### src/rtl/uart_tx_param_if.sv
// Character handshake between the UART register block and the transmitter.
// Latency: none, this is wiring only.
// Backpressure: the transmitter holds tx_ready low while its queue is full.
interface uart_tx_param_if #(
  parameter int DATA_BITS = 8
);
  logic [DATA_BITS-1:0] tx_data;
  logic                 tx_valid;
  logic                 tx_ready;

  // Register block side: offers characters.
  modport master (
    output tx_data,
    output tx_valid,
    input  tx_ready
  );

  // Transmitter side: accepts characters.
  modport slave (
    input  tx_data,
    input  tx_valid,
    output tx_ready
  );
endinterface

### src/rtl/uart_tx_param.sv
// Parametrised UART transmitter with a small character queue ahead of the shifter.
// Latency: push into an empty queue while idle drives the start bit 2 clocks later.
// Backpressure: tx_ready = !full; when full, offered characters are dropped.

// Generic synchronous FIFO. Writes when wr_vld & wr_rdy and pops on rd_pop.
// rd_dat always shows the head entry.
// The caller only pops when count != 0.
module uart_tx_param_fifo #(
  parameter int WIDTH = 8,
  parameter int DEPTH = 4
) (
  input  logic                     clk,
  input  logic                     rst,
  input  logic                     wr_vld,
  output logic                     wr_rdy,
  input  logic [WIDTH-1:0]         wr_dat,
  input  logic                     rd_pop,
  output logic [WIDTH-1:0]         rd_dat,
  output logic [$clog2(DEPTH):0]   count
);
  localparam int PW = $clog2(DEPTH);
  localparam logic [PW:0] FULL_CNT = (PW+1)'(DEPTH);

  logic [WIDTH-1:0] mem_q [DEPTH];
  logic [WIDTH-1:0] mem_d [DEPTH];
  logic [PW-1:0]    wr_ptr_q, wr_ptr_d;
  logic [PW-1:0]    rd_ptr_q, rd_ptr_d;
  logic [PW:0]      count_q, count_d;
  logic             push;

  assign wr_rdy = (count_q != FULL_CNT);
  assign push   = wr_vld & wr_rdy;
  assign rd_dat = mem_q[rd_ptr_q];
  assign count  = count_q;

  // Next-state for storage, pointers (wrap by width) and occupancy.
  always_comb begin
    mem_d    = mem_q;
    wr_ptr_d = wr_ptr_q;
    rd_ptr_d = rd_ptr_q;
    count_d  = count_q;
    if (push) begin
      mem_d[wr_ptr_q] = wr_dat;
      wr_ptr_d        = wr_ptr_q + 1'b1;
    end
    if (rd_pop) begin
      rd_ptr_d = rd_ptr_q + 1'b1;
    end
    case ({push, rd_pop})
      2'b10:   count_d = count_q + 1'b1;
      2'b01:   count_d = count_q - 1'b1;
      default: count_d = count_q;
    endcase
  end

  // Queue state registers; reset empties the queue.
  always_ff @(posedge clk or negedge rst) begin
    if (!rst) begin
      for (int i = 0; i < DEPTH; i++) mem_q[i] <= '0;
      wr_ptr_q <= '0;
      rd_ptr_q <= '0;
      count_q  <= '0;
    end else begin
      mem_q    <= mem_d;
      wr_ptr_q <= wr_ptr_d;
      rd_ptr_q <= rd_ptr_d;
      count_q  <= count_d;
    end
  end
endmodule

module uart_tx_param #(
  parameter int DATA_BITS   = 8,
  parameter int PARITY_MODE = 1,
  parameter int STOP_BITS   = 1,
  parameter int BIT_CYCLES  = 5208,
  parameter int FIFO_DEPTH  = 4
) (
  input  logic                          clk,
  input  logic                          rst,
  uart_tx_param_if.slave                bus,
  output logic                          tx,
  output logic                          tx_busy,
  output logic                          tx_done,
  output logic [$clog2(FIFO_DEPTH):0]   fifo_count,
  output logic [2:0]                    tx_state_out
);
  localparam int STOP_CYCLES = STOP_BITS * BIT_CYCLES;
  localparam int TW          = $clog2(STOP_CYCLES);
  localparam int CW          = $clog2(DATA_BITS);

  localparam logic [TW-1:0] BIT_LAST  = TW'(BIT_CYCLES - 1);
  localparam logic [TW-1:0] STOP_LAST = TW'(STOP_CYCLES - 1);
  localparam logic [CW-1:0] DATA_LAST = CW'(DATA_BITS - 1);

  localparam logic [2:0] S_IDLE   = 3'd0;
  localparam logic [2:0] S_START  = 3'd1;
  localparam logic [2:0] S_DATA   = 3'd2;
  localparam logic [2:0] S_PARITY = 3'd3;
  localparam logic [2:0] S_STOP   = 3'd4;

  logic [2:0]           state_q, state_d;
  logic [TW-1:0]        timer_q, timer_d;
  logic [CW-1:0]        bit_cnt_q, bit_cnt_d;
  logic [DATA_BITS-1:0] shreg_q, shreg_d;
  logic                 par_q, par_d;
  logic                 tx_q, tx_d;
  logic                 busy_q, busy_d;
  logic                 done_q, done_d;

  logic                 pop;
  logic [DATA_BITS-1:0] head;
  logic                 head_par;
  logic                 have_data;

  uart_tx_param_fifo #(
    .WIDTH (DATA_BITS),
    .DEPTH (FIFO_DEPTH)
  ) u_fifo (
    .clk    (clk),
    .rst    (rst),
    .wr_vld (bus.tx_valid),
    .wr_rdy (bus.tx_ready),
    .wr_dat (bus.tx_data),
    .rd_pop (pop),
    .rd_dat (head),
    .count  (fifo_count)
  );

  assign have_data = (fifo_count != '0);
  // Even parity is the XOR of the data bits; odd parity inverts it.
  assign head_par  = (PARITY_MODE == 2) ? ~(^head) : (^head);

  // Frame sequencer: bit timer restarts on every state entry, pops on frame start.
  always_comb begin
    state_d   = state_q;
    timer_d   = timer_q + 1'b1;
    bit_cnt_d = bit_cnt_q;
    shreg_d   = shreg_q;
    par_d     = par_q;
    pop       = 1'b0;
    done_d    = 1'b0;
    case (state_q)
      S_IDLE: begin
        timer_d = '0;
        if (have_data) begin
          pop     = 1'b1;
          shreg_d = head;
          par_d   = head_par;
          state_d = S_START;
        end
      end
      S_START: begin
        if (timer_q == BIT_LAST) begin
          timer_d   = '0;
          bit_cnt_d = '0;
          state_d   = S_DATA;
        end
      end
      S_DATA: begin
        if (timer_q == BIT_LAST) begin
          timer_d   = '0;
          shreg_d   = shreg_q >> 1;
          bit_cnt_d = bit_cnt_q + 1'b1;
          if (bit_cnt_q == DATA_LAST) begin
            bit_cnt_d = '0;
            state_d   = (PARITY_MODE != 0) ? S_PARITY : S_STOP;
          end
        end
      end
      S_PARITY: begin
        if (timer_q == BIT_LAST) begin
          timer_d = '0;
          state_d = S_STOP;
        end
      end
      S_STOP: begin
        if (timer_q == STOP_LAST) begin
          timer_d = '0;
          done_d  = 1'b1;
          if (have_data) begin
            // Back-to-back: next start bit follows the stop bit directly.
            pop     = 1'b1;
            shreg_d = head;
            par_d   = head_par;
            state_d = S_START;
          end else begin
            state_d = S_IDLE;
          end
        end
      end
      default: begin
        timer_d = '0;
        state_d = S_IDLE;
      end
    endcase
  end

  // Line level for the current state; registered one clock behind the state.
  always_comb begin
    tx_d = 1'b1;
    case (state_q)
      S_START:  tx_d = 1'b0;
      S_DATA:   tx_d = shreg_q[0];
      S_PARITY: tx_d = par_q;
      default:  tx_d = 1'b1;
    endcase
    busy_d = (state_d != S_IDLE);
  end

  // Sequencer and output registers; reset aborts any frame with the line high.
  always_ff @(posedge clk or negedge rst) begin
    if (!rst) begin
      state_q   <= S_IDLE;
      timer_q   <= '0;
      bit_cnt_q <= '0;
      shreg_q   <= '0;
      par_q     <= 1'b0;
      tx_q      <= 1'b1;
      busy_q    <= 1'b0;
      done_q    <= 1'b0;
    end else begin
      state_q   <= state_d;
      timer_q   <= timer_d;
      bit_cnt_q <= bit_cnt_d;
      shreg_q   <= shreg_d;
      par_q     <= par_d;
      tx_q      <= tx_d;
      busy_q    <= busy_d;
      done_q    <= done_d;
    end
  end

  assign tx           = tx_q;
  assign tx_busy      = busy_q;
  assign tx_done      = done_q;
  assign tx_state_out = state_q;
endmodule

### src/flat_wrapper.sv
// flat-port wrapper written by rule: the top's interface ports become plain ports
module uart_tx_param_flat 
#(
  parameter int DATA_BITS   = 8,
  parameter int PARITY_MODE = 1,
  parameter int STOP_BITS   = 1,
  parameter int BIT_CYCLES  = 5208,
  parameter int FIFO_DEPTH  = 4
)
  (clk, rst, tx, tx_busy, tx_done, fifo_count, tx_state_out, bus_tx_data, bus_tx_valid, bus_tx_ready);
  uart_tx_param_if #(.DATA_BITS(DATA_BITS)) bus_i ();
  input  logic clk;
  input  logic rst;
  output logic tx;
  output logic tx_busy;
  output logic tx_done;
  output logic [$clog2(FIFO_DEPTH):0] fifo_count;
  output logic [2:0] tx_state_out;
  input wire logic [$bits(bus_i.tx_data)-1:0] bus_tx_data;
  input wire logic [$bits(bus_i.tx_valid)-1:0] bus_tx_valid;
  output wire logic [$bits(bus_i.tx_ready)-1:0] bus_tx_ready;
  assign bus_i.tx_data = bus_tx_data;
  assign bus_i.tx_valid = bus_tx_valid;
  assign bus_tx_ready = bus_i.tx_ready;
  uart_tx_param #(.DATA_BITS(DATA_BITS), .PARITY_MODE(PARITY_MODE), .STOP_BITS(STOP_BITS), .BIT_CYCLES(BIT_CYCLES), .FIFO_DEPTH(FIFO_DEPTH)) u_core (.clk(clk), .rst(rst), .bus(bus_i), .tx(tx), .tx_busy(tx_busy), .tx_done(tx_done), .fifo_count(fifo_count), .tx_state_out(tx_state_out));
endmodule
### config.mk
export PLATFORM = asap7
export DESIGN_NAME = uart_tx_param_flat
export DESIGN_NICKNAME = d
export VERILOG_FILES = /design/src/rtl/uart_tx_param_if.sv /design/src/rtl/uart_tx_param.sv /design/src/flat_wrapper.sv
export SDC_FILE = /design/constraint.sdc
export NUM_CORES = 1
export LEC_CHECK = 0
export BUFFER_PORTS_ARGS = -buffer_cell BUFx2_ASAP7_75t_R
export CAP_MARGIN = 0
export CORE_MARGIN = 1.2
export CORE_UTILIZATION = 60
export CORNER = WC
export CTS_CLUSTER_DIAMETER = 40
export DETAILED_ROUTE_END_ITERATION = 10
export GPL_TIMING_DRIVEN = 1
export PLACE_DENSITY = 0.83
export SYNTH_ARGS = -nofsm -noshare
export SYNTH_HDL_FRONTEND = slang
export SYNTH_SLANG_ARGS = --single-unit
### constraint.sdc
# times in ps, capacitances in fF
create_clock -name clk -period 870 [get_ports clk]
set_input_delay 87 -clock clk [delete_from_list [all_inputs] [get_ports clk]]
set_output_delay 87 -clock clk [all_outputs]
set_load 2 [all_outputs]
======== Word level (Yosys, flattened, before mapping) ========
Cells that the tools add are included.
storage, ports and cells
  word-level logic and storage cells ...... 86
  output and inout port bits .............. 10
  bits of input ports ..................... 11
  bits in registers ....................... 70
cells by class
  bitwise operators ....................... 3
  $lt $le $gt $ge ......................... 3
  reductions and logical operators ........ 13
  $add $sub $neg .......................... 6
  multiplexer cells ....................... 34
  equality and inequality tests ........... 12
operators by type and width
  operator                 count
  $mux W8                  6
  $bwmux W32               1
  $mux W3                  9
  $mux W13                 2
  $pmux W8 S3              1
  $bmux W8 S2              1
  $demux W8 S2             1
  $pmux W3 S5              1
  $add A13 B1 Y13 const B  1
  $eq A13 B13 Y1 const B   1
  $pmux W3 S2              2
  $reduce_bool A3 Y1       3
  $reduce_xor A8 Y1        1
  $mux W1                  7
  $add A3 B1 Y3 const B    2
  $eq A3 B2 Y1 const B     2
  $eq A3 B3 Y1 const B     2
  $ge A3 B3 Y1 const B     2
  $ne A2 B1 Y1 const B     3
  $not A2 Y3               2
  $reduce_and A3 Y1        2
  $reduce_bool A2 Y1       3
  $add A2 B1 Y2 const B    2
  $pmux W1 S2              2
  12 further kinds         12

======== Longest topological paths before layout ========
Gate-level depths: netlist of the first run.
  depth after elaboration ................. 8
  depth in mapped cells ................... 9
  depth with buffers taken out ............ 6

======== Modules after synthesis ========
Synthesis of the first run repeated with hierarchy kept, for this count alone.
second synthesis, totals
  cell total of the unflattened synthesis .. 388
  area, all modules ....................... 56.775 sq um
by module, submodules not included
  module              area an instance (sq um)  sequential area each (sq um)  times used  cells an instance
  uart_tx_param_fifo  31.362                    14.784                        1           214
  uart_tx_param       25.413                    11.751                        1           174

======== Worst setup path after synthesis of the first run ========
OpenSTA, ideal clock, no wires.
  path type ............................... reg-to-reg
  start point ............................. register u_core.timer_q[0]
  end point ............................... register u_core.timer_q[12]
  setup time .............................. 33.2 ps
  clock period less this slack ............ 489.6 ps
  data arrival time ....................... 456.4 ps
  cell stages (with the launch flop) ...... 7
  path slack .............................. 380.4 ps
  path buffers ............................ 0
  data required time ...................... 836.8 ps
  cell sequence ........................... DFFASRHQNx1 -> OR5x2 -> OR5x1 -> OR3x1 -> OR2x2 -> XOR2x1 -> AND2x4
on the way
  cells in the longest elaborated chain, start to end .. 3
  elaborated cells between the ends (all ways) .. 4
  those cells by class .................... add/sub: 1; eq/ne: 1; mux: 2
ends and longest elaborated chain
  element                                            line                  text
  start: declaration                                 uart_tx_param.sv:103  logic [TW-1:0] timer_q, timer_d;
  start signal: assignment                           uart_tx_param.sv:224  timer_q <= timer_d;
  $add A13 B1 Y13 or $eq A13 B13 Y1 (tied branches)  -
  $mux W13 * (2 in a row)                            -
  via u_core.timer_d[12]                             uart_tx_param.sv:103
The timed path passes the listed nets; every way through them passes the cells marked *.
A chain may end at the register's enable or synchronous reset.

======== Worst setup path in the final report of the first run ========
  start point ............................. register u_core.u_fifo.rd_ptr_q[0]
  end point ............................... register u_core.par_q
on the way
  cells in the longest elaborated chain, start to end .. 8
ends and longest elaborated chain
  element                                       line                                        text
  start: declaration                            uart_tx_param.sv:27                         logic [PW-1:0] rd_ptr_q, rd_ptr_d;
  start signal: assignment                      uart_tx_param.sv:66                         rd_ptr_q <= rd_ptr_d;
  $not A2 Y3 (not written as such) *            uart_tx_param.sv:33                         assign rd_dat = mem_q[rd_ptr_q];
  $bmux W8 S2 *                                 uart_tx_param.sv:33
  $mux W8 (not written as such) * (2 in a row)  uart_tx_param.sv:33
  $reduce_xor A8 Y1 *                           -
  $mux W1 *                                     uart_tx_param.sv:146, uart_tx_param.sv:181
  $mux W1                                       uart_tx_param.sv:178                        if (timer_q == STOP_LAST) begin
  $pmux W1 S2 *                                 uart_tx_param.sv:143                        case (state_q)
  end signal: assignment                        uart_tx_param.sv:227                        par_q <= par_d;
  end: declaration                              uart_tx_param.sv:106                        logic par_q, par_d;
Mark *: on every way between the ends. The rest lies on a longest branch, timed or not. The select of a mux whose other input is x is not followed.

==> impl_metrics.toml, run 1 <==
[timing]
drv_slew = 0
setup_tns_ps = 0
worst_slew_pin_slew_ps = 250.6
setup_slack_ps = 275.5
finalCritPeriodShare_pct = 68.33
finalCriticalPeriod_ps = 594.5
timing.hold.ws_ps = 6.451
finalHoldViolations = 0
fmax_ghz = 1.682
rsz0062_at_grt = "no"
clock_skew_ps = 11.72
slew_headroom_pct = 21.69
finalSetupViolCount = 0

[setup_path]
slowest_delay_ps = 190
worstRegToRegCells = 7
critPathSlowestCell = "DFFASRHQNx1"
crit_fanout = 16
cp.required_ps = 937
reg2reg_setup_slack_ps = 276
r2r-start = "u_core.u_fifo.rd_ptr_q[0]$_DFFE_PN0P_"
worstReg2RegEnd = "u_core.par_q$_DFFE_PN0P_"
cp_num_buf_inv = 2
cp.arrival_ps = 661
cp-start-kind = "flop"
path_cells = "INVx1 > BUFx2 > OA211x2 > OA211x2 > OA211x2 > AOI211x1 > OA31x2"
setup.worst_path.class = "flop to flop"
critical_path.endpoint_type = "flop"
cp_common_cell = "OA211x2"
critPathTopFamily = "compound AO/OA/AOI/OAI gates"

[die]
rows = 36
die-width_um = 12.34
initial_utilization_pct = 61.75
die_h_um = 12.34
boundaryPins = 21
coreArea_sq_um = 96.05
dieArea_sq_um = 152.3

[clock_tree]
clk_pin_slew_ps = 56
clock_path_buffers = 2
h-tree-depth = 3
cts-buffers-inserted = 9
clk_latency_ps = 98
cts_num_sinks = 70
cts-root-buf = "BUFx2"
cts_resized = 0
cts_tree = "done"
cts_hold_buffers = 0
postCtsSetupBuffers = 0

[finish]
finish.utilization_pct = 68.55
fill_cells = 496
nets = 472
drive_gt1_share_pct = 28.97
multi_input_area_sq_um = 29.76
num_antenna_cells = 0
seqCellArea_sq_um = 26.54
syn2layout_area_growth_pct = 11.01

[routing]
wl_per_cell_um = 1.794
vias_per_cell = 7.015
post-route-drc-count = 0
ant_nets = 0
drt_pass1_iterations = 4
vias = 3774
drt_iter0_drc = 95
finalWirelength_um = 965

[logic_synthesis]
yosysWarnings = 1
syn_area_per_cell_sq_um = 0.1557
ys_ff_latch = 70
async_flop_share_pct = 100.0
synth-seq-area-share_pct = 44.74
ys_types = 37
netlist_area_sq_um = 59.31
post_synth_inst_count = 381
synth-main-ff-cell = "DFFASRHQNx1"

[grt]
grtUsageTotal_pct = 8.089
grt_max_degree = 39
grt_pass1_vias = 3447
overflow = 0
grt_pass1_wl_um = 1618

[min_path]
hold_path_class = "primary input to asynchronous set/reset pin"

[power]
p_leak_nw = 602.1
powerDensity_nw_per_um2 = 4108
peakVddDrop_mv = 1.273

[flow_run]
cap_violations = 0

[place]
place_congestion = 0.5735
place.detailed.hpwl_um = 690.7
dp_slack_ps = 285.5
port_buffers = 20

[outcome]
status = "complete, no violations"
## synth_stat cells (2+ instances only)
cell / count / area share, %
AND2x2: 21 / 3.1
AND3x1: 17 / 2.5
AND3x2: 2 / 0.34
AO211x2: 22 / 8.7
AO21x1: 35 / 5.2
AO22x1: 2 / 0.44
AOI211x1: 15 / 4.4
AOI21x1: 3 / 0.59
BUFx2: 14 / 1.7
BUFx3: 8 / 1.2
DFFASRHQNx1: 70 / 45
INVx1: 27 / 2.0
NAND2x1: 24 / 3.5
NOR2x1: 37 / 5.5
OA211x2: 13 / 2.6
OA21x2: 15 / 2.6
OAI21x1: 7 / 1.4
OR2x2: 8 / 1.2
OR3x1: 13 / 1.9
OR4x1: 2 / 0.34
OR5x1: 2 / 0.39
XNOR2x2: 6 / 1.6
XOR2x2: 4 / 1.1
## worst register-to-register path, stage delays in order (launching register included)
cell and delay, ps:
DFFASRHQNx1 190, INVx1 35, BUFx2 73, OA211x2 88
OA211x2 57, OA211x2 54, AOI211x1 27, OA31x2 45
## worst max path at each step
stage,start,cells after the start,endpoint,slack (ps)
CTS,u_core.u_fifo.rd_ptr_q[0]$_DFFE_PN0P_,7,u_core.par_q$_DFFE_PN0P_,279
detailed placement,u_core.u_fifo.rd_ptr_q[0]$_DFFE_PN0P_,7,u_core.par_q$_DFFE_PN0P_,285
global route,u_core.u_fifo.rd_ptr_q[0]$_DFFE_PN0P_,7,u_core.par_q$_DFFE_PN0P_,256
floorplan,u_core.timer_q[0]$_DFF_PN0_,6,u_core.timer_q[12]$_DFF_PN0_,380
global placement,u_core.u_fifo.rd_ptr_q[0]$_DFFE_PN0P_,7,u_core.par_q$_DFFE_PN0P_,294
finish,u_core.u_fifo.rd_ptr_q[0]$_DFFE_PN0P_,7,u_core.par_q$_DFFE_PN0P_,276
## kinds of logic after synthesis
| family | synth area share [%] |
|---|---|
| compound gates | 26.89 |
| simple gates | 20.28 |
| flops | 44.74 |
| xor+xnor | 2.999 |
| buf+inv | 5.015 |
| other cells | 0.07375 |
## stage by stage
| step | cell area, sq um | instances | total power (W) |
|---|---|---|---|
| after floorplan | 62.33 | 450 | 0.0002108 |
| after global placement | 64.33 | 522 | 0.0002227 |
| after detailed placement | 64.33 | 522 | 0.0002253 |
| after CTS | 65.84 | 538 | 0.0002702 |
| after global routing | 65.84 | 538 | 0.0002792 |
| final | 65.84 | 538 | 0.0002705 |
## cell usage in the layout, fill, tap and decap left out, types with 4 or more instances in the layout
cell type and n:
OA21x2 15, OR2x2 8, OR3x1 13, OA211x2 13, AO211x2 22, XNOR2x2 6, AND3x1 17, AND2x2 21
XOR2x2 4, NAND2x1 24, BUFx2 32, TIEHIx1 70, DFFASRHQNx1 70, NOR2x1 37, AO21x1 35, INVx1 27
OAI21x1 7, AOI211x1 15
## report_power, final
part | internal, W | leakage [nW] | switching, W | total (W)
Clock | 0.0000205 | 23.7 | 0.0000258 | 0.0000463
Combinational | 0.0000624 | 412 | 0.0000491 | 0.000112
Sequential | 0.0000921 | 167 | 0.0000201 | 0.000112
## cell type report
type / instances / area share (%)
flip-flops and latches: 70 / 40.30
multi-input cells: 260 / 45.19
tie cells: 70 / 4.650
clock buffers: 14 / 2.059
well taps: 72 / 3.189
inverters: 28 / 1.904
repair buffers: 22 / 2.458
clock inverters: 2 / 0.2436
## flip-flops by register name (all words and copies together) (netlist names)
name / cells
u_core.u_fifo.rd_ptr_q: 2
u_core.tx_state_out: 3
u_core.tx_done: 1
u_core.u_fifo.mem_q: 32
u_core.tx_busy: 1
u_core.bit_cnt_q: 3
u_core.timer_q: 13
u_core.u_fifo.wr_ptr_q: 2
u_core.shreg_q: 8
u_core.tx: 1
u_core.par_q: 1
u_core.u_fifo.count: 3
## layer usage
| metal | track usage [%] | share of wire (%) | wire length, um |
|---|---|---|---|
| M2 | 19.85 | 39 | 379 |
| M3 | 15.94 | 49 | 473 |
| M4 | 2.213 | 9.9 | 96 |
| M5 | 1.657 | 1.6 | 15 |
| M6 | 0 | 0 | 0 |
| M7 | 0 | 0 | 0 |
Note: power is estimated with default switching activity, not from simulation.
==> run 2, diff against run 1 <==
Clock period 870 ps to 600 ps, I/O delays scaled along.
==> run 2 against run 1 <==
  * Routed wire length grew 1.2%
  * Sequential cell count unchanged
  * Sequential share of layout area decreased by 0.55 points
  * Critical endpoint is now u_core.shreg_q[7]$_DFFE_PN0P_
  * Cell count increased by 2.2%
  * Core utilization rose by 0.96 points
  * Power is 45% higher
  * Worst setup slack worse by 190 ps
  * Largest cell class unchanged
  * Via count increased by 2.0%
  * Largest power group is now combinational logic
  * Register-to-register slack worse by 190 ps
  * Maximum frequency is 15% higher
  * Final area rose by 1.4%
  * First-iteration DRC count increased by 3.2%
==> impl_metrics.toml, run 2 (synthesis gave the netlist of run 1 again) <==
[place]
dp_slack_ps = 96.27
placed_cells = 526
place.detailed.hpwl_um = 699.3
placed_cell_area_sq_um = 64.63
place_congestion = 0.5920
port_buffers = 20

[finish]
drive_gt1_share_pct = 30.75
largest-register = "u_core.u_fifo.mem_q"
syn2layout_area_growth_pct = 12.56
largest_register_ffs = 32
nets = 485
fin_area_sq_um = 66.76
num_antenna_cells = 0
final_cell_mix = "70 x DFFASRHQNx1, 70 x TIEHIx1, 43 x BUFx2"
fill_cells = 470
fin_cells = 550
top_regs = "u_core.u_fifo.mem_q: 32 flops, u_core.timer_q: 13 flops, u_core.shreg_q: 8 flops"

[setup_path]
setup.worst_path.class = "flop to flop"
r2r-start = "u_core.timer_q[0]$_DFF_PN0_"
critical_path.endpoint_type = "flop"
reg2reg_setup_slack_ps = 83
cp-start-kind = "flop"
worstRegToRegCells = 5
cp.arrival_ps = 584
cp.required_ps = 667
crit_fanout = 16
worstReg2RegEnd = "u_core.shreg_q[7]$_DFFE_PN0P_"

[clock_tree]
cts_resized = 0
cts-root-buf = "BUFx2"
clk_latency_ps = 99
cts-buffers-inserted = 9
h-tree-depth = 3
cts_tree = "done"
postCtsSetupBuffers = 0
clock_path_buffers = 2
clk_pin_slew_ps = 52
cts_num_sinks = 70

[outcome]
status = "complete, no violations"

[routing]
route.m3.wl_um = 479
post-route-drc-count = 0
wl_m4_um = 89
drt_pass1_iterations = 4
finalWirelength_um = 977
m2_length_um = 377
drt_iter0_drc = 98
vias_per_cell = 7.000
wl_per_cell_um = 1.776
ant_nets = 0
vias = 3850

[die]
dieArea_sq_um = 152.3
coreArea_sq_um = 96.05
die_h_um = 12.34
initial_utilization_pct = 61.75
rows = 36
boundaryPins = 21
die-width_um = 12.34

[timing]
finalCritPeriodShare_pct = 86.21
rsz0062_at_grt = "no"
finalCriticalPeriod_ps = 517.2
worst_slew_pin_slew_ps = 248.4
setup_slack_ps = 82.76
finalHoldViolations = 0
setup_tns_ps = 0
drv_slew = 0
fmax_ghz = 1.933
finalSetupViolCount = 0
clock_skew_ps = 12.15
slew_headroom_pct = 22.39

[min_path]
min_to = "u_core.u_fifo.mem_q[26]$_DFFE_PN0P_"
min_from = "bus_tx_data[2]"
min_path_cells = 3
hold_path_class = "primary input to flop"

[grt]
grt_pass1_vias = 3468
grt_max_degree = 55
overflow = 0
grt_pass1_wl_um = 1634
grtUsageTotal_pct = 8.251

[power]
peakVddDrop_mv = 2.089
total_power_w = 0.0003910
p_leak_nw = 619.1
powerDensity_nw_per_um2 = 5856

[flow_run]
cap_violations = 0
==> run 2: cell count changes in the layout (fill, tap and decap cells not counted) <==
cell,delta
BUFx10,+1
BUFx8,-1
BUFx3,+1
BUFx2,+11
==> run 2: area by class of cell <==
cell class                 instances  area (sq um)  area share, %
sequential                        70         26.54          39.75
timing repair buffer              35         2.581          3.865
clock inverter                     2        0.1604         0.2402
multi-input combinational        260         29.76          44.57
inverter                          28         1.254          1.878
clock buffer                      13         1.312          1.965
tie                               70         3.062          4.586
tap                               72         2.100          3.145
==> run 2: worst max-delay path, cell delays in order, from the launching register on <==
cell and delay (ps):
DFFASRHQNx1 130, OR4x2 78, INVx1 24, AND3x2 65
AO22x1 124, OA21x2 65
==> run 2: layer usage <==
layer | part of all wire (%) | GRT usage [%] | vias up
M5 | 3.2 | 2.934 | 0
M7 | 0 | 0 | -
M1 | - | - | 1434
M4 | 9.1 | 1.923 | 25
M6 | 0 | 0 | 0
M3 | 49 | 16.19 | 206
M2 | 39 | 19.56 | 2185
==> run 2: power breakdown <==
group	leakage, nW	total (W)	switching [W]	internal [W]
logic	429	0.000163	0.0000713	0.0000912
registers	167	0.000162	0.0000286	0.000134
clock network	23.7	0.0000656	0.0000361	0.0000295
total	619	0.000391	0.000136	0.000254
==> run 2: stage by stage <==
stage	hold slack (ps)	util (%)
after floorplan	17.16	-
after global placement	86.06	67.29
after detailed placement	87.35	67.29
after CTS	0.1312	69.43
after global routing	7.496	69.51
final	18.10	69.51
==> run 2: worst max path at each step <==
stage	startpoint	endpoint	slack (ps)	cells after the start
final	u_core.timer_q[0]$_DFF_PN0_	u_core.shreg_q[7]$_DFFE_PN0P_	83	5
after global routing	u_core.timer_q[0]$_DFF_PN0_	u_core.shreg_q[4]$_DFFE_PN0P_	64	6
after CTS	u_core.timer_q[0]$_DFF_PN0_	u_core.shreg_q[7]$_DFFE_PN0P_	84	5
after detailed placement	u_core.timer_q[0]$_DFF_PN0_	u_core.shreg_q[7]$_DFFE_PN0P_	96	5
after global placement	u_core.timer_q[0]$_DFF_PN0_	u_core.shreg_q[7]$_DFFE_PN0P_	103	5
after floorplan	u_core.timer_q[0]$_DFF_PN0_	u_core.timer_q[12]$_DFF_PN0_	110	6
==> run 2: timing repair <==
action,in CTS,in global routing
hold endpoints to repair,32,9
setup endpoints to repair,0,0
hold buffers,8,1
==> run 3, diff against run 2 <==
Settings changed: CORE_UTILIZATION 60 to 30, PLACE_DENSITY 0.83 to 0.5.
==> run 3 against run 2 <==
  * Worst hold slack lost 20 ps
  * Sequential power about the same
  * Critical path type unchanged
  * First-iteration DRC count increased by 16%
  * Critical path depth increased by 1
  * The flow now finishes with violations (hold timing)
  * Cell count rose by 5.5%
  * Final area increased by 1.4%
==> impl_metrics.toml, run 3 (synthesis gave the netlist of run 1 again) <==
[timing]
fmax_ghz = 1.965
timing.hold.ws_ps = -1.770
worst_slew_pin_slew_ps = 245.0
finalCriticalPeriod_ps = 508.9
finalHoldViolations = 1
finalSetupViolCount = 0
setup_tns_ps = 0
finalCritPeriodShare_pct = 84.81
drv_slew = 0
clock_skew_ps = 7.291
slew_headroom_pct = 23.43
rsz0062_at_grt = "no"

[clock_tree]
clk_latency_ps = 93
cts_num_sinks = 70
h-tree-depth = 3
cts-root-buf = "BUFx4"
cts-buffers-inserted = 9
clock_path_buffers = 2
clk_pin_slew_ps = 32
cts_resized = 0
cts_tree = "done"

[finish]
drive_gt1_share_pct = 30.75
syn2layout_area_growth_pct = 14.18
largest-register = "u_core.u_fifo.mem_q"
num_antenna_cells = 0
top_regs = "u_core.u_fifo.mem_q: 32 flops, u_core.timer_q: 13 flops, u_core.shreg_q: 8 flops"
largest_register_ffs = 32
final_cell_mix = "70 x DFFASRHQNx1, 70 x TIEHIx1, 37 x NOR2x1"
nets = 486

[power]
powerDensity_nw_per_um2 = 5801
p_comb_share_pct = 41.4
peakVddDrop_mv = 1.285
p_leak_nw = 622.5
internal_power_w = 0.0002583
p_clk_share_pct = 17.4
switching_power_w = 0.0001339
swShare_pct = 34.10
p_seq_share_pct = 41.2

[setup_path]
worstRegToRegCells = 6
reg2reg_setup_slack_ps = 91
path_depth = 6
cp-start-kind = "flop"
cp.arrival_ps = 576
crit_fanout = 6
critPathTopFamily = "simple AND/OR/NAND/NOR gates"
endpoint = "u_core.timer_q[12]$_DFF_PN0_"
setup.worst_path.class = "flop to flop"
worstReg2RegEnd = "u_core.timer_q[12]$_DFF_PN0_"
critPathSlowestCell = "DFFASRHQNx1"
cp.required_ps = 667
slowest_delay_ps = 124
startpoint = "u_core.timer_q[0]$_DFF_PN0_"
path_cells = "OR5x2 > OR5x1 > OR3x1 > OR2x2 > XOR2x1 > AND2x4"
critical_path.endpoint_type = "flop"
cp_num_buf_inv = 0
r2r-start = "u_core.timer_q[0]$_DFF_PN0_"

[routing]
post-route-drc-count = 0
vias_per_cell = 6.466
ant_nets = 0
drt_pass1_iterations = 4
drt_iter0_drc = 114
vias = 3750
wl_per_cell_um = 1.833
finalWirelength_um = 1063

[die]
boundaryPins = 21
die_h_um = 16.46
rows = 51
die-width_um = 16.46
coreArea_sq_um = 192.6
dieArea_sq_um = 270.9
initial_utilization_pct = 30.80

[flow_run]
cap_violations = 0

[grt]
grt_util_m4_pct = 1.788
grtUsagem2_pct = 11.95
m3_usage_pct = 9.484
grt_max_degree = 48
overflow = 0
grtUsageTotal_pct = 5.039
top_usage_layer = "M2"
grt_pass1_vias = 3454
grt_pass1_wl_um = 1724

[outcome]
violations = "hold timing"
status = "finished, violations left"

[place]
place.detailed.hpwl_um = 743.1
port_buffers = 20
place_congestion = 0.5460

[min_path]
hold_path_class = "primary input to asynchronous set/reset pin"
run 3: cell types whose count changed in the layout (fill, tap and decap cells not counted), sizes merged:
cell,previous run,this run
INV,30,29
BUF,48,49
run 3: per-layer routing:
layer	vias to the layer above	routed length [um]
M2	2165	461
M3	130	510
M6	0	0
M1	1435	-
M5	0	24
M7	-	0
M4	20	68
run 3: final cells by class:
type	instances	area [sq um]
Clock buffer	13	1.414
Clock inverter	1	0.07290
Fill cell	921	124.9
Inverter	28	1.254
Multi-Input combinational cell	260	29.76
Sequential cell	70	26.54
Tap cell	102	2.974
Tie cell	70	3.062
Timing Repair Buffer	36	2.654
run 3: per-stage QoR:
step | power, W | instances | setup WS (ps) | instance area, sq um | util, %
3_3_place_gp | 0.0003253 | 558 | 96.60 | 65.65 | 34.09
5_1_grt | 0.0004097 | 580 | 81.74 | 67.72 | 35.17
2_1_floorplan | 0.0003055 | 450 | 110.4 | 62.33 | -
3_5_place_dp | 0.0003264 | 558 | 94.99 | 65.65 | 34.09
6_report | 0.0003928 | 580 | 91.14 | 67.72 | 35.17
4_1_cts | 0.0003956 | 577 | 91.91 | 67.51 | 35.05
run 3: power by group through the flow:
| stage | combinational (W) | clock (W) | sequential [W] |
|---|---|---|---|
| after global placement | 0.000161 | 0 | 0.000164 |
| after global routing | 0.000172 | 0.0000734 | 0.000164 |
| after floorplan | 0.000145 | 0 | 0.000161 |
| after CTS | 0.000163 | 0.0000703 | 0.000162 |
| final | 0.000163 | 0.0000682 | 0.000162 |
| after detailed placement | 0.000162 | 0 | 0.000164 |
run 3: worst register-to-register path, stage by stage, from the launching register on:
cell	delay [ps]
DFFASRHQNx1	124
OR5x2	108
OR5x1	96
OR3x1	62
OR2x2	43
XOR2x1	20
AND2x4	32
run 3: worst min path at each step:
| stage | startpoint | to | slack, ps |
|---|---|---|---|
| floorplan | rst | u_core.tx$_DFF_PN1_ | 17 |
| global placement | u_core.bit_cnt_q[2]$_DFFE_PN0P_ | u_core.bit_cnt_q[2]$_DFFE_PN0P_ | 89 |
| detailed placement | u_core.bit_cnt_q[2]$_DFFE_PN0P_ | u_core.bit_cnt_q[2]$_DFFE_PN0P_ | 90 |
| CTS | bus_tx_data[4] | u_core.u_fifo.mem_q[28]$_DFFE_PN0P_ | 0.3 |
| global route | rst | u_core.tx_state_out[1]$_DFF_PN0_ | 3 |
| finish | rst | u_core.tx_state_out[1]$_DFF_PN0_ | -2 |
run 3: repair_timing:
| item | CTS | global route |
|---|---|---|
| endpoints found under the hold margin | 8 | 6 |
| hold buffers | 5 | 3 |
| setup buffers | 0 | 0 |
